[config.mk]
export PLATFORM = ihp-sg13g2
export DESIGN_NAME = serial_adder
export DESIGN_NICKNAME = d
export VERILOG_FILES = /design/src/rtl/serial_adder_pkg.sv /design/src/rtl/serial_adder_full_adder.sv /design/src/rtl/serial_adder.sv
export SDC_FILE = /design/constraint.sdc
export NUM_CORES = 1
export LEC_CHECK = 0
export BUFFER_PORTS_ARGS = -buffer_cell sg13g2_buf_2
export CORE_UTILIZATION = 55
export DETAILED_ROUTE_END_ITERATION = 7
export PLACE_DENSITY = 0.8
export SYNTH_ARGS = -nofsm -noshare
export SYNTH_HDL_FRONTEND = slang
export SYNTH_HIERARCHICAL = 1
export SYNTH_SLANG_ARGS = --single-unit
[constraint.sdc]
create_clock -name clk -period 2.4 [get_ports clk]
set_input_delay 0.24 -clock clk [delete_from_list [all_inputs] [get_ports clk]]
set_output_delay 0.24 -clock clk [all_outputs]
set_load 0.01 [all_outputs]
[src/rtl/serial_adder_pkg.sv]
// Shared definitions for the bit-serial adder: FSM state encoding and counter sizing.
package serial_adder_pkg;

  typedef enum logic [1:0] {
    ST_IDLE  = 2'd0,
    ST_SHIFT = 2'd1,
    ST_DONE  = 2'd2
  } state_t;

  // Bit-counter width; kept at least 1 so the counter never collapses to zero bits.
  function automatic int cnt_w(input int width);
    return (width <= 2) ? 1 : $clog2(width);
  endfunction

endpackage

[src/rtl/serial_adder_full_adder.sv]
// One-bit full adder cell; the serial adder runs every bit through this single slice.
module serial_adder_full_adder (
  input  logic i_a,
  input  logic i_b,
  input  logic i_c,
  output logic o_sum,
  output logic o_carry
);

  assign o_sum   = i_a ^ i_b ^ i_c;
  assign o_carry = (i_a & i_b) | (i_c & (i_a ^ i_b));

endmodule

[src/rtl/serial_adder.sv]
// Bit-serial WIDTH-bit adder: one full-adder slice plus a carry flop, LSB first,
// WIDTH cycles per add with a one-cycle done pulse and held registered result.
module serial_adder
  import serial_adder_pkg::*;
#(
  parameter int WIDTH = 8
) (
  input  logic             clk,
  input  logic             rst_n,
  input  logic             start,
  input  logic [WIDTH-1:0] a,
  input  logic [WIDTH-1:0] b,
  input  logic             cin,
  output logic             busy,
  output logic             done,
  output logic [WIDTH-1:0] sum,
  output logic             cout
);

  localparam int               CNT_W    = cnt_w(WIDTH);
  localparam logic [CNT_W-1:0] CNT_LAST = CNT_W'(WIDTH - 1);

  state_t           r_state;
  state_t           w_state_next;
  logic [WIDTH-1:0] r_a_sh;
  logic [WIDTH-1:0] r_b_sh;
  // Only the upper WIDTH-1 partial-sum bits need storing; the newest bit comes from the slice.
  logic [WIDTH-2:0] r_s_sh;
  logic [WIDTH-1:0] r_sum;
  logic             r_cout;
  logic             r_c_ff;
  logic [CNT_W-1:0] r_cnt;

  logic             w_fa_sum;
  logic             w_fa_carry;
  logic             w_load;
  logic             w_last;
  logic [WIDTH-1:0] w_s_next;

  serial_adder_full_adder u_fa (
    .i_a     (r_a_sh[0]),
    .i_b     (r_b_sh[0]),
    .i_c     (r_c_ff),
    .o_sum   (w_fa_sum),
    .o_carry (w_fa_carry)
  );

  assign w_last   = (r_cnt == CNT_LAST);
  assign w_s_next = {w_fa_sum, r_s_sh};

  always_comb begin
    w_state_next = r_state;
    w_load       = 1'b0;
    case (r_state)
      ST_IDLE: begin
        if (start) begin
          w_load       = 1'b1;
          w_state_next = ST_SHIFT;
        end
      end
      ST_SHIFT: begin
        if (w_last) begin
          w_state_next = ST_DONE;
        end
      end
      ST_DONE: begin
        if (start) begin
          w_load       = 1'b1;
          w_state_next = ST_SHIFT;
        end else begin
          w_state_next = ST_IDLE;
        end
      end
      default: w_state_next = ST_IDLE;
    endcase
  end

  always_ff @(posedge clk or negedge rst_n) begin
    if (!rst_n) begin
      r_state <= ST_IDLE;
    end else begin
      r_state <= w_state_next;
    end
  end

  always_ff @(posedge clk or negedge rst_n) begin
    if (!rst_n) begin
      r_a_sh <= '0;
      r_b_sh <= '0;
      r_s_sh <= '0;
      r_c_ff <= 1'b0;
      r_cnt  <= '0;
      r_sum  <= '0;
      r_cout <= 1'b0;
    end else if (w_load) begin
      r_a_sh <= a;
      r_b_sh <= b;
      r_c_ff <= cin;
      r_cnt  <= '0;
    end else if (r_state == ST_SHIFT) begin
      r_a_sh <= r_a_sh >> 1;
      r_b_sh <= r_b_sh >> 1;
      r_s_sh <= w_s_next[WIDTH-1:1];
      r_c_ff <= w_fa_carry;
      r_cnt  <= r_cnt + CNT_W'(1);
      // Result registers move only on the final bit so they hold through the next add.
      if (w_last) begin
        r_sum  <= w_s_next;
        r_cout <= w_fa_carry;
      end
    end
  end

  assign busy = (r_state == ST_SHIFT);
  assign done = (r_state == ST_DONE);
  assign sum  = r_sum;
  assign cout = r_cout;

endmodule
## Word level (Yosys, flattened, before mapping)

Cells that the tools add are included.

- Bits in registers: 38
- Bits of input ports: 20
- Word-level logic and storage cells: 40

- Add/subtract/negate cells: 1
- Equality and inequality tests: 5
- Muxes and demuxes: 14
- Bitwise gates (word level): 6
- Reductions and logical operators: 6

Operators with widths:

| operator | number |
|---|---|
| 8-bit 2-to-1 mux | 4 |
| 3-bit 2-to-1 mux | 2 |
| 2-bit case mux with 3 select lines | 1 |
| 1-bit 2-to-1 mux | 5 |
| 2-bit 2-to-1 mux | 2 |
| 2-bit AND reduction | 2 |
| 3-bit by 1-bit adder with 3-bit output (second input constant) | 1 |
| 3-bit == test (second input constant) | 1 |
| 3-bit AND reduction | 1 |
| 1-bit AND | 2 |
| 2-bit by 1-bit == test with 1-bit output (second input constant) | 1 |
| 2-bit == test (second input constant) | 1 |
| 2-bit zero test | 1 |
| 2-bit by 1-bit inequality test with 1-bit output (second input constant) | 1 |
| 2-bit inequality test (second input constant) | 1 |
| 2-bit nonzero test | 1 |
| 2-bit OR reduction | 1 |
| 1-bit XOR | 2 |
| 1-bit inverter | 1 |
| 1-bit bitwise OR | 1 |

## Depth between registers and ports, before layout

Gate-level depths: netlist of the first run.

- Depth after elaboration: 5
- Gate-level depth with buffers: 5
- Mapped depth without buffers: 4

## Modules after synthesis

The synthesis of the first run kept the hierarchy.

By module, submodules not included:

| module | times used | cells an instance | area an instance (um^2) | sequential area each (um^2) |
|---|---|---|---|---|
| serial_adder | 1 | 117 | 3,022.7 | 1,861.6 |
| serial_adder_full_adder | 1 | 5 | 52.6 | 0.0 |

## Least setup slack after synthesis of the first run

Ideal clock, no wire load.

- Path kind: flip-flop to flip-flop
- From: register r_state[1]
- To: register r_a_sh[3]
- Arrival time: 703 ps
- Data required time: 2,278 ps
- Path slack: 1,575 ps
- Cell stages (with the launch flop): 6
- Path buffers: 1
- Period minus slack after synthesis: 825 ps
- Path through: dfrbpq_1 -> nand2b_2 -> inv_4 -> buf_8 -> mux2_1 -> mux2_1

RTL lines:

| item | RTL line | text |
|---|---|---|
| start, declared | serial_adder.sv:23 | `state_t r_state;` |
| start signal, assigned | serial_adder.sv:82 | `r_state <= w_state_next;` |
| 2-bit by 1-bit == test with 1-bit output | -- |  |
| via busy | serial_adder.sv:14 | `output logic busy,` |
| 2-bit nonzero test (no source line) | -- |  |
| end signal, assigned | serial_adder.sv:101 | `r_a_sh <= r_a_sh >> 1;` |
| end, declared | serial_adder.sv:25 | `logic [WIDTH-1:0] r_a_sh;` |

The timed path passes the listed nets, and every way through them passes these cells.
A chain may end at the register's enable or synchronous reset.

## Worst setup path in the final report of the first run

- From: register r_state[0]
- To: output busy

- Cells in the longest elaborated chain, start to end: 1

Ends and longest elaborated chain:

| item | RTL line | text |
|---|---|---|
| 2-bit by 1-bit == test with 1-bit output | serial_adder.sv:114 | `assign busy = (r_state == ST_SHIFT);` |
| end, declared | serial_adder.sv:14 |  |

Every way passes these cells.

==> reports/qor.txt, run 1 <==
======================================================================================
DP Worst Slack                                                                1.221 ns
Number of global-route vias before repair                                         1169
Global-route wire length before repair                                        7.437 mm
Top cells by area, synth                                                  dfrbpq_1 (61%), mux2_1 (24%), buf_8 (3.1%)
Area share of the leading cell type in the synthesized netlist                  60.53%
Critical path launch point type                                              flip-flop
Aggregate global-route resource usage                                           5.747%
Maximum buffer depth of the clock tree                                               2
Power density over the cells                                              653.5 nW/µm²
Synth-to-layout area growth                                                     12.27%
Metal4 layer wire length in the routed design                                    22 µm
Shortest period the worst path allows                                         1.233 ns
Status                                                                    finished clean
Hold Violations, Final                                                               0
Core area                                                                     5343 µm²
Buffer cell driving the clock tree root                                          buf_4
Syn_nets                                                                           142
Count of cells resized by post-cts repair                                            0
CTS H-Tree Depth                                                                     3
Final worst slack                                                             1.167 ns
Pins over their fanout limit                                                         0
Die height                                                                    109.8 µm
Most instantiated flip-flop cell in the synthesis netlist                     dfrbpq_1
Final-report setup violation count                                                   0
Num rows                                                                            19
Routed wire length per instance                                               26.75 µm
Critical path arrival                                                          0.99 ns
Port Buffers                                                                        30
Vias/cell                                                                        6.018
Placed wire-length estimate                                                   3.429 mm
Sequential-to-total area share from yosys stat                                  60.53%
Static leakage power                                                          141.3 nW
Layout cell share with drive strength beyond 1                                  24.26%
Number of distinct standard cells referenced by the synthesized netlist             22
CTS clk-pin slew, worst paths                                                  0.04 ns
Worst vdd ir                                                                   5096 µV
Unrepaired setup endpoints after global routing                                     no
Number of antenna violations at the first check in global routing                    0
Relative max-transition margin                                                  87.54%
PnR Total Power                                                               2.256 mW
Most common library cells after synthesis                                 mux2_1 (40), dfrbpq_1 (38), nor2_1 (6)
Endpoint class of the critical path                                       primary output
Psw                                                                           488.0 µW
I/O pin count                                                                       31
GRT overflow                                                                         0
Final antenna diode count                                                            0
Max Fclk                                                                     810.8 MHz
Required @ worst endpoint                                                      2.16 ns
Overall die area                                                             12050 µm²
Fill cell count                                                                    249
Final routed DRC violation total                                                     0
Maximum number of pins on one net before global-route repair                         9
Aggregate routed wire length                                                  4.520 mm
Latest clock arrival within the worst-skew pair                                0.22 ns
Instance count of the mapped netlist                                               122
Number of post-CTS setup repair buffers                                              0
Internal power consumption                                                    1.768 mW
Final net count                                                                    189
Number of warnings printed during yosys synthesis                                    4
Violation count after the first detailed-route iteration                            62
Tap cell count                                                                       0
Clock sink count                                                                    38
Final slew viol count                                                                0
Total of max-cap violations                                                          0
# hold bufs at CTS                                                                   0
Average size of a mapped cell                                                25.21 µm²
Length of routed wiring on Metal2                                             2.527 mm
Most area-hungry cell type in the Yosys netlist                               dfrbpq_1
Metal3 wire length                                                            1.971 mm
Final hold slack                                                             0.1956 ns
Critical path class                                                         reg -> out
Drt first pass iters                                                                 4
Clock skew after layout                                                    0.004936 ns
Clk network pwr share                                                            12.4%
Number of synthesized register bits                                                 38
Total area of multi-input combinational cells                                 1074 µm²
Dominant cell by count in the synthesized netlist                               mux2_1
Max Fanout on Critical Path                                                          7
Final antenna-violating net count                                                    0
Routability-driven placement congestion ratio                                   0.4754
Slew of the pin with the lowest slew margin                                  0.3125 ns
Logic pwr share                                                                  26.8%
Switching share of power                                                        21.63%
Post-route setup TNS                                                              0 ns
Number of buffers created by CTS                                                     9
Initial cell density of the core                                                57.56%
TritonCTS clock tree                                                             built
Width of the die                                                              109.8 µm
Area of the mapped netlist                                                    3075 µm²
Tightest Hold Check Type                                                     in -> reg
Part of the power in registers                                                   60.8%
Register Area                                                                 1862 µm²
Final worst-path cycle share                                                    51.39%
Overall via count from detail_route                                               1017
======================================================================================
power groups by stage:
stage	Clock [mW]	Combinational, mW	Sequential, mW
after floorplan	0	0.505	1.36
after global placement	0	0.595	1.37
after detailed placement	0	0.610	1.39
after CTS	0.284	0.614	1.38
after global routing	0.308	0.666	1.40
final	0.279	0.606	1.37
layer usage:
| layer | GRT usage (%) | part of all wire, % | up-vias |
|---|---|---|---|
| Metal5 | 0 | 0 | - |
| Metal2 | 15.31 | 56 | 464 |
| Metal1 | - | - | 550 |
| Metal4 | 0 | 0.49 | 0 |
| Metal3 | 8.580 | 44 | 3 |
metrics by stage:
step                      cell area, µm²  std cells  util [%]
after global placement              3311        158     61.97
after detailed placement            3311        158     61.97
after floorplan                     3075        122         -
after CTS                           3453        169     64.62
after global routing                3453        169     64.62
final                               3453        169     64.62
cell type report:
cell class | count | share of cell area, %
clock inverter | 2 | 0.3153
clock buffer | 9 | 3.784
sequential | 38 | 53.91
timing repair buffer | 42 | 10.40
inverter | 2 | 0.4729
multi-input combinational | 76 | 31.11
critical path, cell delays in order, from the launching register on:
cell and delay [ns]:
dfrbpq_1 0.24, nand2b_2 0.15, inv_4 0.09, buf_1 0.17, buf_2 0.13
registers in the layout, indices dropped and copies added (netlist names):
name and flops:
r_a_sh 8, r_b_sh 8, sum 8, r_s_sh 7, r_cnt 3, r_state 2, cout 1, r_c_ff 1
placed cells by master, fill, tap and decap left out, types with 2 or more instances in the layout:
cell	n
mux2_1	40
inv_1	3
buf_1	12
nor2_1	6
nor3_1	2
nor2b_1	2
nand3_1	3
xnor2_1	3
a22oi_1	2
buf_4	9
nand2_1	5
o21ai_1	3
a21oi_1	3
buf_2	30
dfrbpq_1	38
worst paths after layout:
check / startpoint / end / slack (ns) / depth (start not counted)
setup reg to reg: r_state[1]$_DFFE_PN0P_ / r_a_sh[1]$_DFFE_PN0P_ / 1.21 / 5
hold / removal: b[7] / r_b_sh[7]$_DFFE_PN0P_ / 0.20 / 3
max in group asynchronous: rst_n / r_cnt[0]$_DFFE_PN0P_ / 1.61 / 3
min in group asynchronous: rst_n / r_a_sh[5]$_DFFE_PN0P_ / 0.24 / 1
hold reg to reg: r_a_sh[7]$_DFFE_PN0P_ / r_a_sh[7]$_DFFE_PN0P_ / 0.30 / 2
setup / recovery: r_state[0]$_DFFE_PN0P_ / busy / 1.17 / 4
cells by family (layout without fill, tap and decap cells):
group	after synthesis	count (layout)	synth area share, %
simple gates	24	24	6.962
compound gates	8	8	2.475
mux	40	40	23.60
buf+inv	8	55	4.543
xor+xnor	4	4	1.888
flops	38	38	60.53
No activity file was read; power rests on OpenSTA's default activity.
==> run 2: changes to the inputs <==
Settings changed: ABC_AREA from default to 1, CORE_UTILIZATION 55 to 50, PLACE_DENSITY 0.8 to 0.76.
Clock period 2.4 ns to 1.03 ns, I/O delays scaled along.
==> reports/qor.txt, run 2 <==
======================================================================================
Synth-to-layout area growth                                                     14.11%
Width of the die                                                              116.0 µm   +5.6%
Metal3 wire length                                                            2.115 mm   +7.3%
Unrepaired setup endpoints after global routing                                     no
Final net count                                                                    287   +52%
Core area                                                                     6401 µm²   +20%
CTS clk-pin slew, worst paths                                                  0.04 ns   about the same
Pins over their fanout limit                                                         0   unchanged
Shortest period the worst path allows                                        0.9234 ns
Final routed DRC violation total                                                     0   unchanged
Top cells by area, synth                                                  dfrbpq_1 (57%), nand2_1 (22%), nand3_1 (4.2%)
CTS H-Tree Depth                                                                     3   unchanged
Count of non-filler cells in the finished layout                                   267   +58%
Endpoint class of the critical path                                          flip-flop
Global-route wire length before repair                                        8.474 mm   +14%
Violation count after the first detailed-route iteration                            46   -26%
Final-report setup violation count                                                   0   unchanged
TritonCTS clock tree                                                             built
Drt first pass iters                                                                 4   unchanged
Part of the power in registers                                                   60.6%   -0.2 points
GRT overflow                                                                         0   unchanged
Final worst-path cycle share                                                    89.65%
Power density over the cells                                               1413 nW/µm²   +120%
Syn_nets                                                                           234   +65%
Reg-to-reg critical path endpoint                                         r_s_sh[3]$_DFFE_PN0P_
Hold Violations, Final                                                               0   unchanged
Overall via count from detail_route                                               1433   +41%
Worst reg-to-reg setup slack                                                   0.11 ns   -1.10 ns
Routed wire length per instance                                               19.27 µm   -28%
Critical path class                                                         reg -> reg
Leading cell type in the layout, fill and taps excluded                        nand2_1
Required @ worst endpoint                                                      1.12 ns   -1.04 ns
Number of post-CTS setup repair buffers                                              0   unchanged
Number of warnings printed during yosys synthesis                                    4   unchanged
Critical path launch point type                                              flip-flop
Tap cell count                                                                       0   unchanged
Maximum buffer depth of the clock tree                                               2   unchanged
Number of cells in the design after placement                                      256   +62%
Most common library cells after synthesis                                 nand2_1 (101), dfrbpq_1 (38), nand3_1 (15)
DP Worst Slack                                                              0.09661 ns   -1.125 ns
Area of the mapped netlist                                                    3279 µm²   +6.6%
Average size of a mapped cell                                                15.32 µm²   -39%
Post-route setup TNS                                                              0 ns   unchanged
I/O pin count                                                                       31   unchanged
Most instantiated flip-flop cell in the synthesis netlist                     dfrbpq_1
Depth of the most critical reg-to-reg path                                           4   -1
Largest stage delay, worst path                                                0.23 ns   about the same
Final antenna diode count                                                            0   unchanged
Clk network pwr share                                                            12.2%   -0.2 points
Hold Path End                                                             r_a_sh[7]$_DFFE_PN0P_
Clock skew after layout                                                    0.003919 ns   -0.001017 ns
Initial cell density of the core                                                51.22%   -6.3 points
Psw                                                                           1.419 mW   +190%
Internal power consumption                                                    3.866 mW   +120%
Max Fanout on Critical Path                                                          7   unchanged
Routability-driven placement congestion ratio                                   0.4693   -1.3%
Num rows                                                                            21   +2
Most area-hungry cell type in the Yosys netlist                               dfrbpq_1
Final hold slack                                                            0.04843 ns   -0.1472 ns
Dominant cell by count in the synthesized netlist                              nand2_1
Number of antenna violations at the first check in global routing                    0   unchanged
Reg-to-Reg Start                                                          r_state[0]$_DFFE_PN0P_
Number of distinct standard cells referenced by the synthesized netlist             19   -14%
# hold bufs at CTS                                                                   0   unchanged
Sequential-to-total area share from yosys stat                                  56.78%   -3.8 points
Die height                                                                    116.0 µm   +5.6%
Most frequent cell on the critical path                                          buf_1
Total of max-cap violations                                                          0   unchanged
Aggregate routed wire length                                                  5.144 mm   +14%
PnR Total Power                                                               5.286 mW   +130%
Final antenna-violating net count                                                    0   unchanged
Length of routed wiring on Metal2                                             2.915 mm   +15%
Final slew viol count                                                                0   unchanged
Commonest cells after routing, fill and taps aside                        nand2_1 (101), dfrbpq_1 (38), buf_2 (33)
Slew of the pin with the lowest slew margin                                  0.2165 ns   -0.09601 ns
Placed wire-length estimate                                                   3.945 mm   +15%
Highest-delay cell along the critical path                                    dfrbpq_1
Buffering stage count on the worst path with inverters included                      2   -1
Clock sink count                                                                    38   unchanged
Layout cell share with drive strength beyond 1                                  19.85%   -4.4 points
Max Fclk                                                                      1083 MHz
Overall die area                                                             13450 µm²   +12%
Latest clock arrival within the worst-skew pair                                0.22 ns   about the same
Buffer cell driving the clock tree root                                          buf_4
Status                                                                    finished clean
Metal4 layer wire length in the routed design                                   113 µm   +410%
Tightest Hold Check Type                                                     in -> reg
Aggregate global-route resource usage                                           5.611%   -0.14 points
Hold Startpoint                                                                   a[7]
Final worst slack                                                            0.1066 ns   -1.060 ns
Vias/cell                                                                        5.367   -11%
Instance count of the mapped netlist                                               214   +75%
Number of global-route vias before repair                                         1472   +26%
Critical path arrival                                                          1.01 ns   +0.02 ns
Hold path depth                                                                      3   unchanged
Cell Chain, Critical Path                                                 nand2_2 > buf_1 > buf_1 > o21ai_1
Logic pwr share                                                                  27.2%   +0.4 points
Port Buffers                                                                        30   unchanged
Static leakage power                                                          181.6 nW   +28%
Number of buffers created by CTS                                                     9   unchanged
Worst path top cell family by delay                                       buffers and inverters
Switching share of power                                                        26.85%   +5.2 points
Number of synthesized register bits                                                 38   unchanged
Area share of the leading cell type in the synthesized netlist                  56.78%   -3.8 points
Maximum number of pins on one net before global-route repair                         9   unchanged
Relative max-transition margin                                                  91.37%   +3.8 points
Worst vdd ir                                                                  15250 µV   +200%
======================================================================================
==> run 2: worst max-delay path by stage <==
stage / from / end / slack, ns / cells after the start
2_1_floorplan: r_state[0]$_DFFE_PN0P_ / cout$_DFFE_PN0P_ / 0.23 / 6
3_3_place_gp: r_state[0]$_DFFE_PN0P_ / r_a_sh[6]$_DFFE_PN0P_ / 0.14 / 7
3_5_place_dp: r_state[0]$_DFFE_PN0P_ / r_a_sh[6]$_DFFE_PN0P_ / 0.1 / 7
4_1_cts: r_state[0]$_DFFE_PN0P_ / busy / 0.08 / 3
5_1_grt: r_state[0]$_DFFE_PN0P_ / r_b_sh[2]$_DFFE_PN0P_ / 0.0004 / 7
6_report: r_state[0]$_DFFE_PN0P_ / r_s_sh[3]$_DFFE_PN0P_ / 0.11 / 4
==> run 2: worst reg2reg max path, delay by kind of cell (launching register included) <==
kind | cells | stage delay [ns]
AOI/OAI and AO/OA | 1 | 0.11
buffers and inverters | 2 | 0.31
DFF | 1 | 0.23
and+or+nand+nor | 1 | 0.15
==> run 2: final cells by class <==
| cell class | count | area, µm² |
|---|---|---|
| Multi-Input combinational cell | 155 | 1234 |
| Clock inverter | 2 | 10.89 |
| Clock buffer | 9 | 130.6 |
| Fill cell | 369 | 2660 |
| Timing Repair Buffer | 48 | 408.2 |
| Sequential cell | 38 | 1862 |
| Inverter | 15 | 96.16 |
==> run 2: kinds of logic after synthesis <==
family                    share of synthesized area, %
xor gates and xnor gates                        0.4427
muxes                                           0.5534
and+or+nand+nor                                  32.21
AOI/OAI and AO/OA                                4.427
buffers and inverters                            5.589
DFF                                              56.78
==> run 2: timing repair <==
action,in CTS,in global routing
endpoints found under the hold margin,0,0
gates resized for setup,0,2
setup endpoints to repair,0,6
==> run 2: through the flow <==
stage / util, % / instance area [µm²]
after floorplan: - / 3279
after global placement: 56.18 / 3596
after detailed placement: 56.18 / 3596
after CTS: 58.39 / 3738
after global routing: 58.45 / 3741
final: 58.45 / 3741
==> run 2: per-layer routing <==
layer	track usage (%)	vias up	share of wire, %
Metal5	0	-	0
Metal4	0	0	2.2
Metal3	8.277	25	41
Metal2	15.07	605	57
Metal1	-	803	-
==> run 2: power by group through the flow <==
stage	logic, mW	clock network, mW	registers [mW]
CTS	1.45	0.668	3.21
detailed placement	1.45	0	3.22
global route	1.66	0.723	3.26
global placement	1.41	0	3.21
finish	1.44	0.646	3.20
floorplan	1.04	0	3.19
